This design was run with modified .lib files in place of the original ASAP7 PDK's. Gate delays, capacitances and power were changed (see the excerpt below), so these are not the results of the original ASAP7. The PDK's .lef, .gds and wire RC files are unchanged.

==> src/rtl/avalon_packet_arbiter_if.sv <==
// Avalon-ST bundle shared by the packet arbiter's sources and sink.
// The master drives the beat and the slave drives rdy.
interface avalon_st_if #(
    parameter int unsigned DATA_W  = 32,
    parameter int unsigned EMPTY_W = 2
);
    logic [DATA_W-1:0]  data;
    logic               valid;
    logic               rdy;
    logic               sop;
    logic               eop;
    logic [EMPTY_W-1:0] empty;

    modport master (output data, valid, sop, eop, empty, input rdy);
    modport slave  (input data, valid, sop, eop, empty, output rdy);
endinterface

==> src/rtl/avalon_packet_arbiter.sv <==
// Two-input packet-granular round-robin arbiter with a zero-latency data path and orphan-beat flush.
// Define ARB_PKT_COUNT_EN to build the per-input packet counters; otherwise pkt_cnt_* are tied to 0.
module avalon_packet_arbiter #(
    parameter int unsigned CNT_W = 16
) (
    input  logic             clk,
    input  logic             rst,
    avalon_st_if.slave       in0,
    avalon_st_if.slave       in1,
    avalon_st_if.master      out,
    output logic [1:0]       grant,
    output logic [1:0]       orphan_drop,
    output logic [CNT_W-1:0] pkt_cnt_0,
    output logic [CNT_W-1:0] pkt_cnt_1
);
    typedef enum logic [1:0] {IDLE, GRANT_0, GRANT_1} arb_sm_t;

    arb_sm_t    state_q, state_d;
    logic       last_grant_q, last_grant_d;
    logic [1:0] req;
    logic       sel;
    logic [1:0] fwd;
    logic [1:0] acc_eop;

    always_comb begin
        req = {in1.valid & in1.sop, in0.valid & in0.sop};
        // On a tie the input that did not finish the last packet wins
        sel = (req == 2'b11) ? ~last_grant_q : req[1];

        case (state_q)
            IDLE:    fwd = (req == 2'b00) ? 2'b00 : (sel ? 2'b10 : 2'b01);
            GRANT_0: fwd = 2'b01;
            GRANT_1: fwd = 2'b10;
            default: fwd = 2'b00;
        endcase
        grant = fwd;

        out.data    = '0;
        out.valid   = 1'b0;
        out.sop     = 1'b0;
        out.eop     = 1'b0;
        out.empty   = '0;
        in0.rdy     = 1'b0;
        in1.rdy     = 1'b0;
        orphan_drop = 2'b00;

        if (fwd[0]) begin
            out.data  = in0.data;
            out.valid = in0.valid;
            out.sop   = in0.sop;
            out.eop   = in0.eop;
            out.empty = in0.eop ? in0.empty : '0;
            in0.rdy   = out.rdy;
        end else if (fwd[1]) begin
            out.data  = in1.data;
            out.valid = in1.valid;
            out.sop   = in1.sop;
            out.eop   = in1.eop;
            out.empty = in1.eop ? in1.empty : '0;
            in1.rdy   = out.rdy;
        end

        // Out-of-packet beats can never be selected, so they are flushed while IDLE
        if (state_q == IDLE) begin
            if (in0.valid & ~in0.sop) begin
                in0.rdy        = 1'b1;
                orphan_drop[0] = 1'b1;
            end
            if (in1.valid & ~in1.sop) begin
                in1.rdy        = 1'b1;
                orphan_drop[1] = 1'b1;
            end
        end

        acc_eop[0] = fwd[0] & out.rdy & in0.valid & in0.eop;
        acc_eop[1] = fwd[1] & out.rdy & in1.valid & in1.eop;

        state_d      = state_q;
        last_grant_d = last_grant_q;
        case (state_q)
            IDLE: begin
                if (req != 2'b00) begin
                    if (|acc_eop) last_grant_d = sel;
                    else          state_d      = sel ? GRANT_1 : GRANT_0;
                end
            end
            GRANT_0: begin
                if (acc_eop[0]) begin
                    state_d      = IDLE;
                    last_grant_d = 1'b0;
                end
            end
            GRANT_1: begin
                if (acc_eop[1]) begin
                    state_d      = IDLE;
                    last_grant_d = 1'b1;
                end
            end
            default: state_d = IDLE;
        endcase
    end

    always_ff @(posedge clk or negedge rst) begin
        if (!rst) begin
            state_q      <= IDLE;
            last_grant_q <= 1'b1;
        end else begin
            state_q      <= state_d;
            last_grant_q <= last_grant_d;
        end
    end

`ifdef ARB_PKT_COUNT_EN
    logic [CNT_W-1:0] cnt0_q, cnt0_d, cnt1_q, cnt1_d;

    always_comb begin
        cnt0_d = cnt0_q + CNT_W'(acc_eop[0]);
        cnt1_d = cnt1_q + CNT_W'(acc_eop[1]);
    end

    always_ff @(posedge clk or negedge rst) begin
        if (!rst) begin
            cnt0_q <= '0;
            cnt1_q <= '0;
        end else begin
            cnt0_q <= cnt0_d;
            cnt1_q <= cnt1_d;
        end
    end

    assign pkt_cnt_0 = cnt0_q;
    assign pkt_cnt_1 = cnt1_q;
`else
    assign pkt_cnt_0 = '0;
    assign pkt_cnt_1 = '0;
`endif
endmodule
==> src/flat_wrapper.sv <==
// flat-port wrapper written by rule: the top's interface ports become plain ports
module avalon_packet_arbiter_flat 
#(
    parameter int unsigned CNT_W = 16
)
  (clk, rst, grant, orphan_drop, pkt_cnt_0, pkt_cnt_1, in0_data, in0_valid, in0_sop, in0_eop, in0_empty, in0_rdy, in1_data, in1_valid, in1_sop, in1_eop, in1_empty, in1_rdy, out_data, out_valid, out_sop, out_eop, out_empty, out_rdy);
  avalon_st_if in0_i ();
  avalon_st_if in1_i ();
  avalon_st_if out_i ();
  input  logic clk;
  input  logic rst;
  output logic [1:0] grant;
  output logic [1:0] orphan_drop;
  output logic [CNT_W-1:0] pkt_cnt_0;
  output logic [CNT_W-1:0] pkt_cnt_1;
  input wire logic [$bits(in0_i.data)-1:0] in0_data;
  input wire logic [$bits(in0_i.valid)-1:0] in0_valid;
  input wire logic [$bits(in0_i.sop)-1:0] in0_sop;
  input wire logic [$bits(in0_i.eop)-1:0] in0_eop;
  input wire logic [$bits(in0_i.empty)-1:0] in0_empty;
  output wire logic [$bits(in0_i.rdy)-1:0] in0_rdy;
  input wire logic [$bits(in1_i.data)-1:0] in1_data;
  input wire logic [$bits(in1_i.valid)-1:0] in1_valid;
  input wire logic [$bits(in1_i.sop)-1:0] in1_sop;
  input wire logic [$bits(in1_i.eop)-1:0] in1_eop;
  input wire logic [$bits(in1_i.empty)-1:0] in1_empty;
  output wire logic [$bits(in1_i.rdy)-1:0] in1_rdy;
  output wire logic [$bits(out_i.data)-1:0] out_data;
  output wire logic [$bits(out_i.valid)-1:0] out_valid;
  output wire logic [$bits(out_i.sop)-1:0] out_sop;
  output wire logic [$bits(out_i.eop)-1:0] out_eop;
  output wire logic [$bits(out_i.empty)-1:0] out_empty;
  input wire logic [$bits(out_i.rdy)-1:0] out_rdy;
  assign in0_i.data = in0_data;
  assign in0_i.valid = in0_valid;
  assign in0_i.sop = in0_sop;
  assign in0_i.eop = in0_eop;
  assign in0_i.empty = in0_empty;
  assign in0_rdy = in0_i.rdy;
  assign in1_i.data = in1_data;
  assign in1_i.valid = in1_valid;
  assign in1_i.sop = in1_sop;
  assign in1_i.eop = in1_eop;
  assign in1_i.empty = in1_empty;
  assign in1_rdy = in1_i.rdy;
  assign out_data = out_i.data;
  assign out_valid = out_i.valid;
  assign out_sop = out_i.sop;
  assign out_eop = out_i.eop;
  assign out_empty = out_i.empty;
  assign out_i.rdy = out_rdy;
  avalon_packet_arbiter #(.CNT_W(CNT_W)) u_core (.clk(clk), .rst(rst), .in0(in0_i), .in1(in1_i), .out(out_i), .grant(grant), .orphan_drop(orphan_drop), .pkt_cnt_0(pkt_cnt_0), .pkt_cnt_1(pkt_cnt_1));
endmodule
==> config.mk <==
export PLATFORM = asap7
export DESIGN_NAME = avalon_packet_arbiter_flat
export DESIGN_NICKNAME = d
export VERILOG_FILES = /design/src/rtl/avalon_packet_arbiter_if.sv /design/src/rtl/avalon_packet_arbiter.sv /design/src/flat_wrapper.sv
export SDC_FILE = /design/constraint.sdc
export NUM_CORES = 1
export LEC_CHECK = 0
export ABC_AREA = 1
export CAP_MARGIN = 15
export CORE_MARGIN = 1
export CORE_UTILIZATION = 55
export CORNER = TC
export CTS_CLUSTER_SIZE = 12
export DETAILED_ROUTE_END_ITERATION = 10
export DONT_BUFFER_PORTS = 1
export PLACE_DENSITY = 0.73
export SYNTH_ARGS = -nofsm -noshare
export SYNTH_HDL_FRONTEND = slang
export SYNTH_SLANG_ARGS = --single-unit
export TC_NLDM_LIB_FILES = /design/modified/asap7sc7p5t_AO_RVT_TT_nldm_211120.lib /design/modified/asap7sc7p5t_INVBUF_RVT_TT_nldm_220122.lib /design/modified/asap7sc7p5t_OA_RVT_TT_nldm_211120.lib /design/modified/asap7sc7p5t_SIMPLE_RVT_TT_nldm_211120.lib /design/modified/asap7sc7p5t_SEQ_RVT_TT_nldm_220123.lib
==> constraint.sdc <==
# times in ps, capacitances in fF
create_clock -name clk -period 350 [get_ports clk]
set_input_delay 17.5 -clock clk [delete_from_list [all_inputs] [get_ports clk]]
set_output_delay 17.5 -clock clk [all_outputs]
set_load 3 [all_outputs]
==> asap7_excerpts/config.mk <==
# Excerpt of asap7/config.mk
# The design's config.mk overrides what is set with ?=.
export DONT_USE_CELLS          = *x1p*_ASAP7* *xp*_ASAP7*
export DONT_USE_CELLS          += SDF* ICG*
export MIN_ROUTING_LAYER       ?= M2
export MIN_CLK_ROUTING_LAYER   ?= M4
export MAX_ROUTING_LAYER       ?= M7
==> asap7_excerpts/tech.lef <==
# Excerpt of asap7/lef/asap7_tech_1x_201209.lef
LAYER M1
  TYPE ROUTING ;
  DIRECTION VERTICAL ;
  PITCH 0.036 ;
  WIDTH 0.018 ;
END M1
LAYER M2
  TYPE ROUTING ;
  DIRECTION HORIZONTAL ;
  WIDTH 0.018 ;
  PITCH 0.045 0.036 ;
END M2
LAYER M3
  TYPE ROUTING ;
  DIRECTION VERTICAL ;
  PITCH 0.036 ;
  WIDTH 0.018 ;
END M3
LAYER M4
  TYPE ROUTING ;
  DIRECTION HORIZONTAL ;
  PITCH 0.048 ;
  WIDTH 0.024 ;
END M4
LAYER M5
  TYPE ROUTING ;
  DIRECTION VERTICAL ;
  PITCH 0.048 ;
  WIDTH 0.024 ;
END M5
LAYER M6
  TYPE ROUTING ;
  DIRECTION HORIZONTAL ;
  PITCH 0.064 ;
  WIDTH 0.032 ;
END M6
LAYER M7
  TYPE ROUTING ;
  DIRECTION VERTICAL ;
  PITCH 0.064 ;
  WIDTH 0.032 ;
  TYPE ROUTING ;
  DIRECTION VERTICAL ;
END M7
# Excerpt of asap7/lef/asap7sc7p5t_28_R_1x_220121a.lef
SITE asap7sc7p5t
  CLASS CORE ;
  SIZE 0.054 BY 0.270 ;
END asap7sc7p5t
==> asap7_excerpts/setRC.tcl <==
# Excerpt of asap7/setRC.tcl
# kohm/um and fF/um, for estimates until the routed wires are extracted.
set_layer_rc -layer M2 -resistance 4.62311E-02 -capacitance 1.84542E-01
set_layer_rc -layer M3 -resistance 3.63251E-02 -capacitance 1.53955E-01
set_layer_rc -layer M4 -resistance 2.03083E-02 -capacitance 1.89434E-01
set_layer_rc -layer M5 -resistance 1.93005E-02 -capacitance 1.71593E-01
set_layer_rc -layer M6 -resistance 1.18619E-02 -capacitance 1.76146E-01
set_layer_rc -layer M7 -resistance 1.25311E-02 -capacitance 1.47030E-01
set_wire_rc -signal -resistance 3.23151E-02 -capacitance 1.73323E-01
set_wire_rc -clock -resistance 5.13971E-02 -capacitance 1.44549E-01
==> asap7_excerpts/modified/cells.lib <==
/* modified .lib: these are not the original PDK's values */
/* An excerpt, not the whole library; the values are the modified ones that the flow read. Cells:
   for some kinds of gate, the type with the most total area after synthesis of the first run. It
   also covers part of the worst setup path after synthesis of the first run. Some of that path's
   arcs have their delay table, with only the index points near the path's slews and loads. Where
   several tables fit an arc's edges, the slowest sets its delay; tables that set no delay on this
   path are left out. Further tables are examples, with their first few index points only. All files
   have the units and conditions of the first. Other cells, attributes and tables are omitted. */
/* /design/modified/asap7sc7p5t_AO_RVT_TT_nldm_211120.lib (modified) */
library (asap7sc7p5t_AO_RVT_TT_nldm_211120) {
  delay_model : table_lookup;
  capacitive_load_unit (1,ff);
  leakage_power_unit : "1pW";
  time_unit : "1ps";
  voltage_unit : "1V";
  nom_voltage : 0.7;
  lu_table_template (delay_template_7x7_x1) {
    variable_1 : input_net_transition;
    variable_2 : total_output_net_capacitance;
  }
  power_lut_template (power_template_7x7_x1) {
    variable_1 : input_transition_time;
    variable_2 : total_output_net_capacitance;
  }
  cell (AO22x1_ASAP7_75t_R) {
    area : 0.13122;
    leakage_power () {
      value : 129.416;
    }
    pin (Y) {
      direction : output;
      function : "(A1 * A2) + (B1 * B2)";
      max_capacitance : 46.08;
      internal_power () {
        related_pin : "B2";
        when : "(!A1 * !A2 * B1)";
        rise_power (power_template_7x7_x1) {
          index_1 ("5, 10, 20");
          index_2 ("0.72, 1.44");
          values ( \
            "0.172223, 0.179282", \
            "0.167527, 0.173865", \
            "0.15959, 0.163762" \
          );
        }
      }
    }
    pin (A1) {
      direction : input;
      capacitance : 0.253834;
      rise_capacitance : 0.253834;
      fall_capacitance : 0.25346;
    }
    pin (A2) {
      direction : input;
      capacitance : 0.277832;
      rise_capacitance : 0.274896;
      fall_capacitance : 0.277832;
    }
    pin (B1) {
      direction : input;
      capacitance : 0.269914;
      rise_capacitance : 0.269914;
      fall_capacitance : 0.266281;
    }
    pin (B2) {
      direction : input;
      capacitance : 0.287941;
      rise_capacitance : 0.287941;
      fall_capacitance : 0.287803;
    }
  }
  cell (AO22x2_ASAP7_75t_R) {
    area : 0.1458;
    pin (Y) {
      direction : output;
      function : "(A1 * A2) + (B1 * B2)";
      max_capacitance : 92.16;
      timing () {
        related_pin : "B1";
        timing_sense : positive_unate;
        timing_type : combinational;
        when : "(!A1 * A2 * B2)";
        cell_fall (delay_template_7x7_x1) {
          index_1 ("10, 20, 40");
          index_2 ("1.44, 2.88, 5.76");
          values ( \
            "34.2503, 38.5917, 45.7425", \
            "37.9042, 42.2633, 49.4662", \
            "46.1709, 50.5508, 57.6404" \
          );
        }
      }
    }
    pin (A1) {
      direction : input;
      capacitance : 0.346932;
      rise_capacitance : 0.346932;
      fall_capacitance : 0.346221;
    }
    pin (A2) {
      direction : input;
      capacitance : 0.379901;
      rise_capacitance : 0.375439;
      fall_capacitance : 0.379901;
    }
    pin (B1) {
      direction : input;
      capacitance : 0.371354;
      rise_capacitance : 0.371354;
      fall_capacitance : 0.365666;
    }
    pin (B2) {
      direction : input;
      capacitance : 0.397726;
      rise_capacitance : 0.397705;
      fall_capacitance : 0.397726;
    }
  }
}
/* /design/modified/asap7sc7p5t_INVBUF_RVT_TT_nldm_220122.lib (modified) */
library (asap7sc7p5t_INVBUF_RVT_TT_nldm_211120) {
  lu_table_template (delay_template_7x7_x1) {
    variable_1 : input_net_transition;
    variable_2 : total_output_net_capacitance;
  }
  power_lut_template (power_template_7x7_x1) {
    variable_1 : input_transition_time;
    variable_2 : total_output_net_capacitance;
  }
  cell (BUFx2_ASAP7_75t_R) {
    area : 0.0729;
    leakage_power () {
      value : 283.766;
    }
    pin (Y) {
      direction : output;
      function : "A";
      max_capacitance : 92.16;
      internal_power () {
        related_pin : "A";
        rise_power (power_template_7x7_x1) {
          index_1 ("5, 10");
          index_2 ("1.44, 2.88");
          values ( \
            "0.257214, 0.269514", \
            "0.251819, 0.263098" \
          );
        }
      }
    }
    pin (A) {
      direction : input;
      capacitance : 0.502222;
      rise_capacitance : 0.502222;
      fall_capacitance : 0.502176;
    }
  }
  cell (BUFx6f_ASAP7_75t_R) {
    area : 0.1458;
    pin (Y) {
      direction : output;
      function : "A";
      max_capacitance : 184.32;
      timing () {
        related_pin : "A";
        timing_sense : positive_unate;
        timing_type : combinational;
        cell_fall (delay_template_7x7_x1) {
          index_1 ("10, 20, 40");
          index_2 ("2.88, 5.76");
          values ( \
            "22.2841, 25.1196", \
            "26.7881, 29.5834", \
            "34.3649, 37.2989" \
          );
        }
      }
    }
    pin (A) {
      direction : input;
      capacitance : 1.1307;
      rise_capacitance : 1.12959;
      fall_capacitance : 1.1307;
    }
  }
  cell (INVx1_ASAP7_75t_R) {
    area : 0.04374;
    leakage_power () {
      value : 101.294;
    }
    pin (Y) {
      direction : output;
      function : "!A";
      max_capacitance : 46.08;
      timing () {
        related_pin : "A";
        timing_sense : negative_unate;
        timing_type : combinational;
        cell_rise (delay_template_7x7_x1) {
          index_1 ("5, 10, 20");
          index_2 ("0.72, 1.44");
          values ( \
            "7.25251, 10.3333", \
            "9.13433, 12.1967", \
            "12.1729, 16.032" \
          );
        }
      }
    }
    pin (A) {
      direction : input;
      capacitance : 0.545537;
      rise_capacitance : 0.545537;
      fall_capacitance : 0.545289;
    }
  }
}
/* /design/modified/asap7sc7p5t_OA_RVT_TT_nldm_211120.lib (modified) */
library (asap7sc7p5t_OA_RVT_TT_nldm_211120) {
  lu_table_template (delay_template_7x7_x1) {
    variable_1 : input_net_transition;
    variable_2 : total_output_net_capacitance;
  }
  cell (OAI21x1_ASAP7_75t_R) {
    area : 0.11664;
    leakage_power () {
      value : 184.912;
    }
    pin (Y) {
      direction : output;
      function : "(!A1 * !A2) + (!B)";
      max_capacitance : 46.08;
      timing () {
        related_pin : "B";
        timing_sense : negative_unate;
        timing_type : combinational;
        when : "(!A1 * A2)";
        cell_fall (delay_template_7x7_x1) {
          index_1 ("20, 40");
          index_2 ("1.44, 2.88, 5.76");
          values ( \
            "13.6557, 17.6294, 25.0847", \
            "17.6936, 22.8069, 31.2899" \
          );
        }
      }
    }
    pin (A1) {
      direction : input;
      capacitance : 1.02341;
      rise_capacitance : 1.02341;
      fall_capacitance : 1.00929;
    }
    pin (A2) {
      direction : input;
      capacitance : 0.876297;
      rise_capacitance : 0.876297;
      fall_capacitance : 0.876228;
    }
    pin (B) {
      direction : input;
      capacitance : 1.15063;
      rise_capacitance : 1.14867;
      fall_capacitance : 1.15063;
    }
  }
}
/* /design/modified/asap7sc7p5t_SIMPLE_RVT_TT_nldm_211120.lib (modified) */
library (asap7sc7p5t_SIMPLE_RVT_TT_nldm_211120) {
  lu_table_template (delay_template_7x7_x1) {
    variable_1 : input_net_transition;
    variable_2 : total_output_net_capacitance;
  }
  cell (AND2x4_ASAP7_75t_R) {
    area : 0.1458;
    leakage_power () {
      value : 605.137;
    }
    pin (Y) {
      direction : output;
      function : "(A * B)";
      max_capacitance : 184.32;
      timing () {
        related_pin : "A";
        timing_sense : positive_unate;
        timing_type : combinational;
        cell_rise (delay_template_7x7_x1) {
          index_1 ("5, 10");
          index_2 ("2.88, 5.76");
          values ( \
            "24.0171, 28.5443", \
            "25.5432, 30.0795" \
          );
        }
      }
    }
    pin (A) {
      direction : input;
      capacitance : 0.971679;
      rise_capacitance : 0.971679;
      fall_capacitance : 0.950133;
    }
    pin (B) {
      direction : input;
      capacitance : 0.937096;
      rise_capacitance : 0.936177;
      fall_capacitance : 0.937096;
    }
  }
  cell (NAND2x1_ASAP7_75t_R) {
    area : 0.08748;
    leakage_power () {
      value : 135.941;
    }
    pin (Y) {
      direction : output;
      function : "(!A) + (!B)";
      max_capacitance : 46.08;
      timing () {
        related_pin : "A";
        timing_sense : negative_unate;
        timing_type : combinational;
        cell_rise (delay_template_7x7_x1) {
          index_1 ("40, 80");
          index_2 ("1.44, 2.88");
          values ( \
            "22.2819, 28.2878", \
            "30.6658, 38.6778" \
          );
        }
      }
    }
    pin (A) {
      direction : input;
      capacitance : 0.861459;
      rise_capacitance : 0.861459;
      fall_capacitance : 0.829955;
    }
    pin (B) {
      direction : input;
      capacitance : 0.861588;
      rise_capacitance : 0.860293;
      fall_capacitance : 0.861588;
    }
  }
  cell (NOR2x1_ASAP7_75t_R) {
    area : 0.08748;
    leakage_power () {
      value : 94.3722;
    }
    pin (Y) {
      direction : output;
      function : "(!A * !B)";
      max_capacitance : 46.08;
      timing () {
        related_pin : "A";
        timing_sense : negative_unate;
        timing_type : combinational;
        cell_rise (delay_template_7x7_x1) {
          index_1 ("5, 10, 20");
          index_2 ("0.72, 1.44");
          values ( \
            "12.06, 15.7057", \
            "14.0138, 17.6883", \
            "17.1159, 21.2047" \
          );
        }
      }
    }
    pin (A) {
      direction : input;
      capacitance : 0.881197;
      rise_capacitance : 0.848094;
      fall_capacitance : 0.881197;
    }
    pin (B) {
      direction : input;
      capacitance : 0.895118;
      rise_capacitance : 0.895118;
      fall_capacitance : 0.892945;
    }
  }
  cell (TIEHIx1_ASAP7_75t_R) {
    area : 0.04374;
    leakage_power () {
      value : 1.03466;
    }
    pin (H) {
      direction : output;
      function : "1";
    }
  }
}
/* /design/modified/asap7sc7p5t_SEQ_RVT_TT_nldm_220123.lib (modified) */
library (asap7sc7p5t_SEQ_RVT_TT_nldm_220123) {
  lu_table_template (delay_template_7x7) {
    variable_1 : input_net_transition;
    variable_2 : total_output_net_capacitance;
  }
  power_lut_template (passive_power_template_7x1) {
    variable_1 : input_transition_time;
  }
  cell (DFFASRHQNx1_ASAP7_75t_R) {
    area : 0.37908;
    leakage_power () {
      value : 591.538;
    }
    pin (QN) {
      direction : output;
      function : "IQN";
      max_capacitance : 46.08;
      timing () {
        related_pin : "CLK";
        timing_sense : non_unate;
        timing_type : rising_edge;
        cell_fall (delay_template_7x7) {
          index_1 ("5, 10, 20");
          index_2 ("2.88, 5.76");
          values ( \
            "72.5934, 87.0969", \
            "74.461, 88.9645", \
            "78.0907, 92.5967" \
          );
        }
      }
    }
    pin (CLK) {
      direction : input;
      capacitance : 0.430496;
      rise_capacitance : 0.430496;
      fall_capacitance : 0.428819;
      internal_power () {
        when : "(!D * !RESETN * !SETN * !QN)";
        rise_power (passive_power_template_7x1) {
          index_1 ("5, 10, 20");
          values ( \
            "0.443243, 0.438419, 0.430318" \
          );
        }
      }
    }
    pin (D) {
      direction : input;
      capacitance : 0.522361;
      rise_capacitance : 0.522361;
      fall_capacitance : 0.519642;
    }
    pin (RESETN) {
      direction : input;
      capacitance : 0.688005;
      rise_capacitance : 0.688005;
      fall_capacitance : 0.685711;
    }
    pin (SETN) {
      direction : input;
      capacitance : 1.00389;
      rise_capacitance : 1.00183;
      fall_capacitance : 1.00389;
    }
    ff (IQN,IQNN) {
      clear : "!SETN";
      clocked_on : "CLK";
      next_state : "!D";
      preset : "!RESETN";
    }
  }
}
# results with the modified .lib
== Word level (Yosys, flattened, before mapping) ==
Cells that the tools add are included.
Storage, ports and cells
  output and inout port bits: 75
  logic and storage cells: 66
  input bits: 77
  register bits: 3
Operators by class
  equal/unequal tests: 8
  bitwise operators: 13
  reduce and logical (&&, ||, !) cells: 7
  multiplexer cells: 36
Operator list (count)
  $mux 32: 2
  $mux 2: 11
  $mux 1: 20
  $pmux 2 s3: 2
  $and 1x1->1: 10
  $ne 2x2->1 const B: 3
  $reduce_and 5->1: 1
  $eq 2x2->1 const B: 2
  $logic_not 2->1: 2
  $ne 2x1->1 const B: 2
  $reduce_and 4->1: 1
  $not 1->1: 3
  $pmux 1 s3: 1
  $reduce_bool 3->1: 1
  $eq 2x1->1 const B: 1
  $reduce_bool 2->1: 1
  $reduce_or 2->1: 1

== Depth between registers and ports, before layout ==
Gate-level depths: netlist of the first run.
  depth in word-level cells: 13
  gate-level depth with buffers: 10
  gate-level depth less buffers: 9

== Worst setup path after synthesis of the first run ==
No wires, ideal clock.
  path type: reg2out
  from: register u_core.state_q[1]
  to: output port out_data[14]
  required time: 332.5 ps
  buffers on the path: 3
  path slack: 101.0 ps
  data arrival time: 231.5 ps
  stages on the path, launching flop included: 7
  path through: DFFASRHQNx1 > NAND2x1 > OAI21x1 > BUFx6f > BUFx6f > AO22x2 > BUFx6f
On the way
  word-level cells in the longest chain between the ends: 4
  elaborated cells between the ends (all ways): 6
  classes of those cells: eq/ne (2); mux (3); reduce/logical (1)
Ends and longest elaborated chain
  start, declared: RTL line avalon_packet_arbiter.sv:18  | arb_sm_t state_q, state_d;
  start signal, assigned: RTL line avalon_packet_arbiter.sv:108  | state_q <= state_d;
  $eq 2x2->1 (tied with other cells): RTL line avalon_packet_arbiter.sv:30  | case (state_q)
  $pmux 2 s3 (*): RTL line avalon_packet_arbiter.sv:30
  $mux 32: RTL line avalon_packet_arbiter.sv:54  | end else if (fwd[1]) begin
  $mux 32 (*): RTL line avalon_packet_arbiter.sv:47  | if (fwd[0]) begin
  end, declared: RTL line flat_wrapper.sv:28  | output wire logic [$bits(out_i.data)-1:0] out_data;
Mark *: on every way between the ends. The rest lies on a longest branch, timed or not.

== Worst setup path in the final report of the first run ==
  from: register u_core.state_q[1]
  to: output port out_data[8]
On the way
  word-level cells in the longest chain between the ends: 4
  elaborated cells between the ends (all ways): 6
  classes of those cells: eq/ne (2); mux (3); reduce/logical (1)
Ends and longest elaborated chain
  $eq 2x2->1 (tied with other cells): RTL line avalon_packet_arbiter.sv:30
  $pmux 2 s3 (*): RTL line avalon_packet_arbiter.sv:30
  net grant[1]: RTL line flat_wrapper.sv:12  | output logic [1:0] grant;
  $mux 32 (*): RTL line avalon_packet_arbiter.sv:54
  $mux 32 (*): RTL line avalon_packet_arbiter.sv:47
The timed path passes the listed nets; every way through them passes the cells marked *.

== The excerpt's cells in the synthesized netlist of the first run ==
Cells by type
  BUFx2: count 49, area 3.572 um^2
  AO22x1: count 24, area 3.149 um^2
  BUFx6f: count 17, area 2.479 um^2
  AO22x2: count 12, area 1.750 um^2
  DFFASRHQNx1: count 3, area 1.137 um^2
  NAND2x1: count 11, area 0.962 um^2
  INVx1: count 14, area 0.612 um^2
  OAI21x1: count 5, area 0.583 um^2
  AND2x4: count 2, area 0.292 um^2
  NOR2x1: count 1, area 0.087 um^2
  TIEHIx1: count 1, area 0.044 um^2
  other types (10): count 30, area 3.018 um^2
  total: count 169, area 17.686 um^2

== Worst setup path after synthesis of the first run, arc by arc ==
No wires, ideal clock.
Start of the path
  path type: reg2out
  launch clock arrival: 0.0 ps
Arc by arc
  DFFASRHQNx1: arc CLK -> QN, edge in and out rise -> fall, slew at the input 0.0 ps, load capacitance 4.16 fF, cell delay 77.2 ps, arrival at the output 77.2 ps
  NAND2x1: arc A -> Y, edge in and out fall -> rise, slew at the input 50.0 ps, load capacitance 1.69 fF, cell delay 25.5 ps, arrival at the output 102.7 ps
  OAI21x1: arc B -> Y, edge in and out rise -> fall, slew at the input 27.2 ps, load capacitance 2.22 fF, cell delay 17.5 ps, arrival at the output 120.2 ps
  BUFx6f: arc A -> Y, edge in and out fall -> fall, slew at the input 20.8 ps, load capacitance 5.06 fF, cell delay 29.2 ps, arrival at the output 149.4 ps
  BUFx6f: arc A -> Y, edge in and out fall -> fall, slew at the input 13.4 ps, load capacitance 3.66 fF, cell delay 24.6 ps, arrival at the output 173.9 ps
  AO22x2: arc B1 -> Y, edge in and out fall -> fall, slew at the input 11.2 ps, load capacitance 1.13 fF, cell delay 33.8 ps, arrival at the output 207.7 ps
  BUFx6f: arc A -> Y, edge in and out fall -> fall, slew at the input 13.2 ps, load capacitance 3.00 fF, cell delay 23.8 ps, arrival at the output 231.5 ps
At the end point
  data arrival time: 231.5 ps
  required time: 332.5 ps
  path slack: 101.0 ps

# results with the modified .lib
==> results.json, run 1 <==
{
  "grt_pass1_vias": 1237,
  "route.antenna.remaining_nets": 0,
  "die_area_um2": 58.8,
  "syn_inst": 169,
  "syn_avg_cell_area_um2": 0.105,
  "clockRootBuffer": "BUFx2",
  "die_y_um": 7.67,
  "drt_pass1_iterations": 4,
  "fill_cells": 154,
  "drc_errors": 0,
  "fin_worst_skew_ps": 1.43,
  "cp-end-kind": "primary output",
  "fp.dieW_um": 7.67,
  "cp_data_arrival_time_ps": 310,
  "crit_type": "reg2out",
  "synth_most_common_cell": "BUFx2",
  "cts_tree": "done",
  "core.rowCount": 20,
  "drtIter0Drc": 14,
  "required_ps": 333,
  "seq_area_um2": 1.14,
  "synth_top_area_cell": "BUFx2",
  "grt-ovfl-total": 0,
  "worst_pin_slew_ps": 136,
  "p_per_area_nw_per_um2": 18300,
  "maxSlewViolCount": 0,
  "critPathMaxStageDelay_ps": 84,
  "fin_crit_sh_pct": 93.5,
  "rsz0062_at_grt": "false",
  "multi_input_area_um2": 8.66,
  "worstSkewPairLatency_ps": 44,
  "crit_path_max_fanout": 25,
  "synth_cell_type_count": 21,
  "fmax_ghz": 3.06,
  "n_antenna_cell": 0,
  "cp_num_buf_inv": 1,
  "wl_um": 424,
  "core_area_um2": 30.3,
  "track_usage_pct": 7.61,
  "irDropWorstVdd_mv": 6.74,
  "cts.path.max_buffers": 2,
  "setup_viol": 0,
  "synth.top_cell.area_share_pct": 20.2,
  "slew_headroom_pct": 57.5,
  "dp_hpwl_um": 362,
  "grt_max_degree": 40,
  "clk_pin_slew_ps": 11,
  "cap_violations": 0,
  "cts_resized": 0,
  "grt_pass1_wl_um": 571,
  "cts_sinks": 3,
  "synthTopCellsByArea": "BUFx2 (20%), AO22x1 (18%), BUFx6f (14%)",
  "startpoint_type": "register",
  "yosys-top-cells-count": "BUFx2 (49), AO22x1 (24), BUFx6f (17)",
  "cp_slowest_cell": "DFFASRHQNx1",
  "p_leak_nw": 11.8,
  "cts_buffers": 3,
  "min_path_type": "in2reg",
  "async_reset_ff_share_pct": 100,
  "syn_area_um2": 17.7,
  "seq_area_frac_synth_pct": 6.43,
  "area_growth_pct": -19.9,
  "pin_count": 152,
  "synth-seq-cells": 3,
  "layout.nets": 214,
  "cts-htree-levels": 1,
  "fin_tns_setup_ps": 0,
  "crit_chain": "AOI21x1 -> BUFx6f -> AO22x1",
  "outcome": "finished, final reports clean",
  "power_w": 0.000260,
  "drive_above_1_share_pct": 23.5,
  "wl_per_cell_um": 2.41,
  "ys.flop_type": "DFFASRHQNx1",
  "crit_family": "compound AO/OA/AOI/OAI gates",
  "hold_viol_final": 0,
  "num_vias": 1175,
  "period_needed_ps": 327,
  "initial_core_util_pct": 58.3,
  "ys_warn_count": 1,
  "place.gp.congestion": 0.551,
  "numPortBuffers": 0,
  "via_per_inst": 6.68
}
[cell usage in the layout, fill, tap and decap left out]
cell | synthesis | final
TIELOx1 | 1 | 32
AO22x1 | 24 | 24
INVx1 | 14 | 14
AO22x2 | 12 | 12
NAND2x1 | 11 | 11
BUFx2 | 49 | 11
OAI21x1 | 5 | 6
AOI21x1 | 3 | 3
AO21x1 | 3 | 3
DFFASRHQNx1 | 3 | 3
TIEHIx1 | 1 | 3
AND3x1 | 2 | 2
NAND2x2 | 2 | 2
INVx2 | 2 | 2
AND2x4 | 2 | 2
NAND3x1 | 2 | 2
OA21x2 | 1 | 1
NOR2x1 | 1 | 1
OA31x2 | 1 | 1
BUFx6f | 17 | 1
[final cells by class]
class,instances,area share [%]
sequential,3,8.02
clock buffer,4,2.06
inverter,16,5.14
tie,35,10.8
tap,40,8.23
multi-input combinational,70,61.1
timing repair buffer,8,4.63
[sequential cells by signal (all words and copies together), names as in the netlist]
signal / flops
u_core.last_grant_q: 1
u_core.state_q: 2
[worst register-to-register path: stages, from the launching register on]
cell	delay [ps]
DFFASRHQNx1	84
NAND2x1	35
OAI21x1	39
NAND3x1	32
NAND2x1	15
OAI21x1	13
NAND2x1	12
OAI21x1	12
BUFx2	23
[where the power goes]
part / total, W / switching (W) / internal (W)
clock: 0.0000216 / 0.00000488 / 0.0000167
combinational: 0.000207 / 0.000120 / 0.0000878
sequential: 0.0000306 / 0.00000453 / 0.0000260
total: 0.000260 / 0.000129 / 0.000131
[metal layers]
metal	vias up	part of all wire [%]	GRT usage (%)	routed length [um]
M1	400	-	-	-
M2	510	24	11.6	102
M3	189	37	12.8	155
M4	76	25	7.92	106
M5	0	14	6.20	60
M6	0	0	0	0
M7	-	0	0	0
[worst paths after layout]
check,startpoint,end,slack [ps],cells after the start
setup / recovery,u_core.state_q[1],out_data[8],23,3
hold / removal,out_rdy,u_core.state_q[1],1,4
setup reg to reg,u_core.state_q[1],u_core.state_q[0],64,8
hold reg to reg,u_core.last_grant_q,u_core.last_grant_q,84,2
max in group asynchronous,rst,u_core.last_grant_q,317,3
min in group asynchronous,rst,u_core.state_q[1],6,3
[repair_timing]
action | in CTS | in global routing
hold buffers | 7 | 0
hold endpoints to repair | 6 | 0
setup buffers | 0 | 0
setup endpoints to repair | 0 | 2
[cell families (layout without fill, tap and decap cells)]
kind of cell           count (synthesis)  count (layout)  synth area share [%]
DFF                                    3               3                  6.43
buffers and inverters                 95              28                  44.8
other                                  2              35                 0.495
AOI/OAI and AO/OA                     49              50                  36.3
and+or+nand+nor                       20              20                  12.0
[per-stage QoR]
stage / setup slack, ps / hold slack, ps / utilization (%) / cells / instance area, um2
after floorplan: 101 / -11.3 / - / 202 / 19.1
after global placement: 63.7 / -11.1 / 43.7 / 164 / 13.3
after global routing: 14.2 / 0.597 / 46.7 / 176 / 14.2
after detailed placement: 53.2 / -11.1 / 43.7 / 164 / 13.3
final: 22.8 / 0.981 / 46.7 / 176 / 14.2
after CTS: 5.78 / 0.851 / 46.3 / 175 / 14.1
(Power assumes the default switching activity.)
==> inputs of run 2 (changes only) <==
--- a/config.mk
+++ b/config.mk
@@ -6,6 +6,7 @@
 export NUM_CORES = 1
 export LEC_CHECK = 0
 export ABC_AREA = 1
+export ABC_CLOCK_PERIOD_IN_PS = 350
 export CAP_MARGIN = 15
 export CORE_MARGIN = 1
 export CORE_UTILIZATION = 55
@@ -13,6 +14,7 @@
 export CTS_CLUSTER_SIZE = 12
 export DETAILED_ROUTE_END_ITERATION = 10
 export DONT_BUFFER_PORTS = 1
+export HOLD_SLACK_MARGIN = 2.0
 export PLACE_DENSITY = 0.73
 export SYNTH_ARGS = -nofsm -noshare
 export SYNTH_HDL_FRONTEND = slang
# results with the modified .lib
==> run 2 against run 1 <==
  * First-iteration DRC count rose by 21%
  * Clock power about the same
  * Die area unchanged
  * Wire length up 2.1%
  * Global-route usage is 0.15 points higher
  * Design area increased by 1.5%
  * Maximum frequency increased by 0.96%
  * Register-to-register slack barely moved
  * Via count grew 1.5%
  * Critical endpoint unchanged
  * Sequential power about the same
  * Count of clock-buffer cells in the layout stayed put
  * Core utilization increased by 0.72 points
==> results.json, run 2 (synthesis gave the netlist of run 1 again) <==
{
  "layout.nets": 217,
  "worst_pin_slew_ps": 131,
  "die_area_um2": 58.8,
  "final_cell_mix": "TIELOx1 (32), AO22x1 (24), INVx1 (14), BUFx2 (14), AO22x2 (12)",
  "core_area_um2": 30.3,
  "drc_errors": 0,
  "clockRootBuffer": "BUFx2",
  "fin_crit_sh_pct": 92.6,
  "p_per_area_nw_per_um2": 18200,
  "cts.path.max_buffers": 2,
  "n_antenna_cell": 0,
  "fp.dieW_um": 7.67,
  "grt_max_degree": 40,
  "hold_viol_final": 0,
  "startpoint_type": "register",
  "track_usage_pct": 7.75,
  "cts_tree": "done",
  "crit_path_max_fanout": 25,
  "final_common_cell": "TIELOx1",
  "cp-end-kind": "primary output",
  "place.gp.congestion": 0.551,
  "crit_path_start": "u_core.state_q[1]",
  "drt_pass1_iterations": 2,
  "grt_pass1_wl_um": 581,
  "clk_pin_slew_ps": 12,
  "setup_viol": 0,
  "min_path_type": "in2async",
  "reg2reg_to": "u_core.state_q[0]",
  "numPortBuffers": 0,
  "fmax_ghz": 3.09,
  "core.rowCount": 20,
  "outcome": "finished, final reports clean",
  "drive_above_1_share_pct": 25.2,
  "cap_violations": 0,
  "area_growth_pct": -18.6,
  "p_leak_nw": 12.5,
  "crit_type": "reg2out",
  "num_vias": 1193,
  "wl_per_cell_um": 2.42,
  "initial_core_util_pct": 58.3,
  "via_per_inst": 6.66,
  "reg2reg_slack_ps": 66,
  "maxSlewViolCount": 0,
  "endpoint": "out_data[8]",
  "irDropWorstVdd_mv": 6.80,
  "cp_data_arrival_time_ps": 307,
  "top_regs": "u_core.state_q (2), u_core.last_grant_q (1)",
  "pin_count": 152,
  "rsz0062_at_grt": "false",
  "worstReg2RegStart": "u_core.state_q[1]",
  "fin_tns_setup_ps": 0,
  "r2r_cells": 8,
  "cts-htree-levels": 1,
  "die_y_um": 7.67,
  "grt_pass1_vias": 1254,
  "cts_sinks": 3,
  "pwr-share-clk_pct": 8.3,
  "largest-register": "u_core.state_q",
  "fin_worst_skew_ps": 1.66,
  "wl_um": 433,
  "route.antenna.remaining_nets": 0,
  "combPwrFrac_pct": 80.1,
  "cts_setup_buffers": 0,
  "period_needed_ps": 324,
  "sequentialPowerShare_pct": 11.7,
  "required_ps": 333,
  "p_sw_share_pct": 49.5,
  "worstSkewPairLatency_ps": 44,
  "cts_buffers": 3,
  "largest_register_ffs": 2,
  "slew_headroom_pct": 59.0,
  "drtIter0Drc": 17,
  "dp_hpwl_um": 362,
  "grt-ovfl-total": 0,
  "hold_ws_ps": 6.09,
  "p_int_w": 0.000132,
  "p_sw_w": 0.000130
}
-- run 2: power by group through the flow --
stage	Combinational, W	Clock, W	Sequential, W
floorplan	0.000325	0	0.0000303
global placement	0.000198	0	0.0000306
detailed placement	0.000200	0	0.0000309
CTS	0.000208	0.0000217	0.0000306
global route	0.000218	0.0000223	0.0000310
finish	0.000210	0.0000217	0.0000305
-- run 2: routing by layer --
| metal | routed length, um | global-route usage, % | vias to the layer above |
|---|---|---|---|
| M1 | - | - | 406 |
| M2 | 105 | 11.8 | 524 |
| M3 | 161 | 13.3 | 187 |
| M4 | 105 | 7.77 | 76 |
| M5 | 61 | 6.20 | 0 |
| M6 | 0 | 0 | 0 |
| M7 | 0 | 0 | - |
-- run 2: layout make-up --
| class | count | area [um2] |
|---|---|---|
| tap | 40 | 1.17 |
| sequential | 3 | 1.14 |
| tie | 35 | 1.53 |
| clock buffer | 4 | 0.292 |
| fill | 155 | 15.9 |
| timing repair buffer | 11 | 0.875 |
| multi-input combinational | 70 | 8.66 |
| inverter | 16 | 0.729 |
-- run 2: timing repair --
item                       in CTS  in global routing
hold endpoints to repair        6                  0
gates resized for setup         0                  0
hold buffers                   10                  0
setup endpoints to repair       0                  2
-- run 2: worst min path at each step --
stage               start                   to  depth (start not counted)
global placement      rst  u_core.last_grant_q                          0
global route          rst    u_core.state_q[1]                          3
CTS                   rst    u_core.state_q[1]                          3
floorplan             rst  u_core.last_grant_q                          0
detailed placement    rst  u_core.last_grant_q                          0
finish                rst    u_core.state_q[1]                          3
-- run 2: critical path: stages, from the launching register on --
cell and delay (ps):
DFFASRHQNx1 84, AOI21x1 77, BUFx6f 53, AO22x1 47
-- run 2: stage by stage --
step                      area (um2)  utilization [%]  std cells  power, W  setup WS [ps]
after floorplan                 19.1                -        202  0.000355            101
after global placement          13.3             43.7        164  0.000228           63.7
after detailed placement        13.3             43.7        164  0.000231           53.2
after CTS                       14.3             47.1        178  0.000260           5.78
after global routing            14.4             47.5        179  0.000271           14.2
final                           14.4             47.5        179  0.000262           25.9
==> inputs of run 3 (changes only) <==
--- a/config.mk
+++ b/config.mk
@@ -9,13 +9,12 @@
 export ABC_CLOCK_PERIOD_IN_PS = 350
 export CAP_MARGIN = 15
 export CORE_MARGIN = 1
-export CORE_UTILIZATION = 55
+export CORE_UTILIZATION = 45
 export CORNER = TC
 export CTS_CLUSTER_SIZE = 12
 export DETAILED_ROUTE_END_ITERATION = 10
 export DONT_BUFFER_PORTS = 1
 export HOLD_SLACK_MARGIN = 2.0
-export PLACE_DENSITY = 0.73
 export SYNTH_ARGS = -nofsm -noshare
 export SYNTH_HDL_FRONTEND = slang
 export SYNTH_SLANG_ARGS = --single-unit
# results with the modified .lib
==> run 3 against run 2 <==
  * Wire length fell by 9.9%
  * Core utilization is 8.1 points lower
  * First-iteration DRC count shrank 71%
  * Count of clock-buffer cells in the layout unchanged
  * Sequential cell count is the same
  * Worst setup slack worse by 6.7 ps
  * Register-to-register slack worse by 19 ps
  * Total power hardly changed
  * Sequential share of layout area fell by 0.064 points
  * Global-route usage decreased by 1.3 points
  * Sequential power hardly changed
  * Die area up 16%
  * Highest routed layer unchanged
==> results.json, run 3 (synthesis gave the netlist of run 1 again) <==
{
  "hold_viol_final": 0,
  "required_ps": 333,
  "crit_path_start": "u_core.last_grant_q",
  "final_cell_mix": "TIELOx1 (32), AO22x1 (24), INVx1 (14), BUFx2 (14), AO22x2 (12)",
  "reg2reg_slack_ps": 47,
  "fin_tns_setup_ps": 0,
  "cp_data_arrival_time_ps": 313,
  "maxSlewViolCount": 0,
  "final_common_cell": "TIELOx1",
  "num_vias": 1183,
  "dp_hpwl_um": 346,
  "setup_viol": 0,
  "drc_errors": 0,
  "cp-end-kind": "primary output",
  "cts_setup_buffers": 0,
  "core_area_um2": 36.9,
  "worstReg2RegStart": "u_core.state_q[1]",
  "wl_um": 390,
  "cts_buffers": 3,
  "postLayoutSetupSlackWorst_ps": 19.2,
  "crit_type": "reg2out",
  "hold_buffers": 10,
  "drive_above_1_share_pct": 26.4,
  "drtIter0Drc": 5,
  "drt_pass1_iterations": 3,
  "initial_core_util_pct": 47.9,
  "worst_pin_slew_ps": 153,
  "numPortBuffers": 0,
  "reg2reg_to": "u_core.state_q[1]",
  "fmax_ghz": 3.02,
  "slew_headroom_pct": 52.3,
  "startpoint_type": "register",
  "crit_chain": "INVx1 -> AOI21x1 -> OAI21x1 -> AND2x4 -> AO22x2",
  "cp_slowest_cell": "DFFASRHQNx1",
  "core.rowCount": 22,
  "fp.dieW_um": 8.27,
  "grt-ovfl-total": 0,
  "fin_crit_sh_pct": 94.5,
  "pre_cts_ws_ps": 67.8,
  "cts-htree-levels": 1,
  "m3RoutedLength_um": 139,
  "grt_pass1_wl_um": 556,
  "largest_register_ffs": 2,
  "area_growth_pct": -18.0,
  "critPathMaxStageDelay_ps": 74,
  "post-route-util_pct": 39.3,
  "cap_violations": 0,
  "cts_tree": "done",
  "power_w": 0.000262,
  "route.antenna.remaining_nets": 0,
  "r2r_cells": 8,
  "wl_per_cell_um": 2.12,
  "top_regs": "u_core.state_q (2), u_core.last_grant_q (1)",
  "min_path_type": "in2async",
  "die_y_um": 8.27,
  "via_per_inst": 6.43,
  "p_leak_nw": 12.6,
  "worstSkewPairLatency_ps": 43,
  "cts_resized": 0,
  "fin_worst_skew_ps": 1.62,
  "rsz0062_at_grt": "false",
  "die_area_um2": 68.4,
  "pin_count": 152,
  "clockRootBuffer": "BUFx2",
  "track_usage_pct": 6.41,
  "largest-register": "u_core.state_q",
  "outcome": "finished, final reports clean",
  "p_per_area_nw_per_um2": 18100,
  "clk_pin_slew_ps": 12,
  "m4_length_um": 60,
  "grt_max_degree": 40,
  "irDropWorstVdd_mv": 3.11,
  "place.gp.congestion": 0.529,
  "period_needed_ps": 331,
  "layout.nets": 218,
  "cts_sinks": 3,
  "crit_path_max_fanout": 39,
  "grt_pass1_vias": 1304,
  "n_antenna_cell": 0,
  "cts.path.max_buffers": 2,
  "wl_m2_um": 100
}
[run 3: cell types whose count changed in the layout (fill, tap and decap cells not counted), sizes merged]
cell	previous run	this run
BUF	15	17
OAI21	6	5
[run 3: stage by stage]
step	instances	cell area [um2]	hold WS [ps]
after floorplan	202	19.1	-11.3
after global placement	170	13.5	-10.9
after detailed placement	170	13.5	-11.0
after CTS	184	14.5	6.00
after global routing	184	14.5	5.67
final	184	14.5	5.64
[run 3: how the worst max path moves through the flow]
stage | end | slack, ps | depth (start not counted)
6_report | out_empty[1] | 19 | 5
3_5_place_dp | out_empty[1] | 68 | 5
4_1_cts | out_empty[1] | 20 | 5
5_1_grt | out_empty[1] | 6 | 5
3_3_place_gp | out_empty[1] | 76 | 5
2_1_floorplan | out_data[14] | 101 | 6
[run 3: report_power, final]
part / leakage, nW / switching, W / internal [W] / total, W
logic: 11.1 / 0.000117 / 0.0000927 / 0.000210
clock network: 0.568 / 0.00000498 / 0.0000167 / 0.0000217
registers: 0.995 / 0.00000464 / 0.0000260 / 0.0000307
[run 3: layer usage]
metal	global-route usage [%]	share of wire, %
M4	3.81	15
M2	10.0	26
M6	0	0
M7	0	0
M3	10.7	36
M5	7.93	23
[run 3: final cells by class]
class | count | area [um2]
clock buffers | 4 | 0.292
fillers | 197 | 22.4
inverters | 16 | 0.729
multi-input cells | 69 | 8.54
flip-flops and latches | 3 | 1.14
well taps | 44 | 1.28
tie cells | 35 | 1.53
repair buffers | 13 | 0.991
[run 3: critical path: cells and delay by family, from the launching register on]
kind / cells / cell delay [ps]
AO/OA/AOI/OAI: 3 / 126
buffers and inverters: 1 / 17
AND/OR/NAND/NOR: 1 / 50
flip-flops: 1 / 74
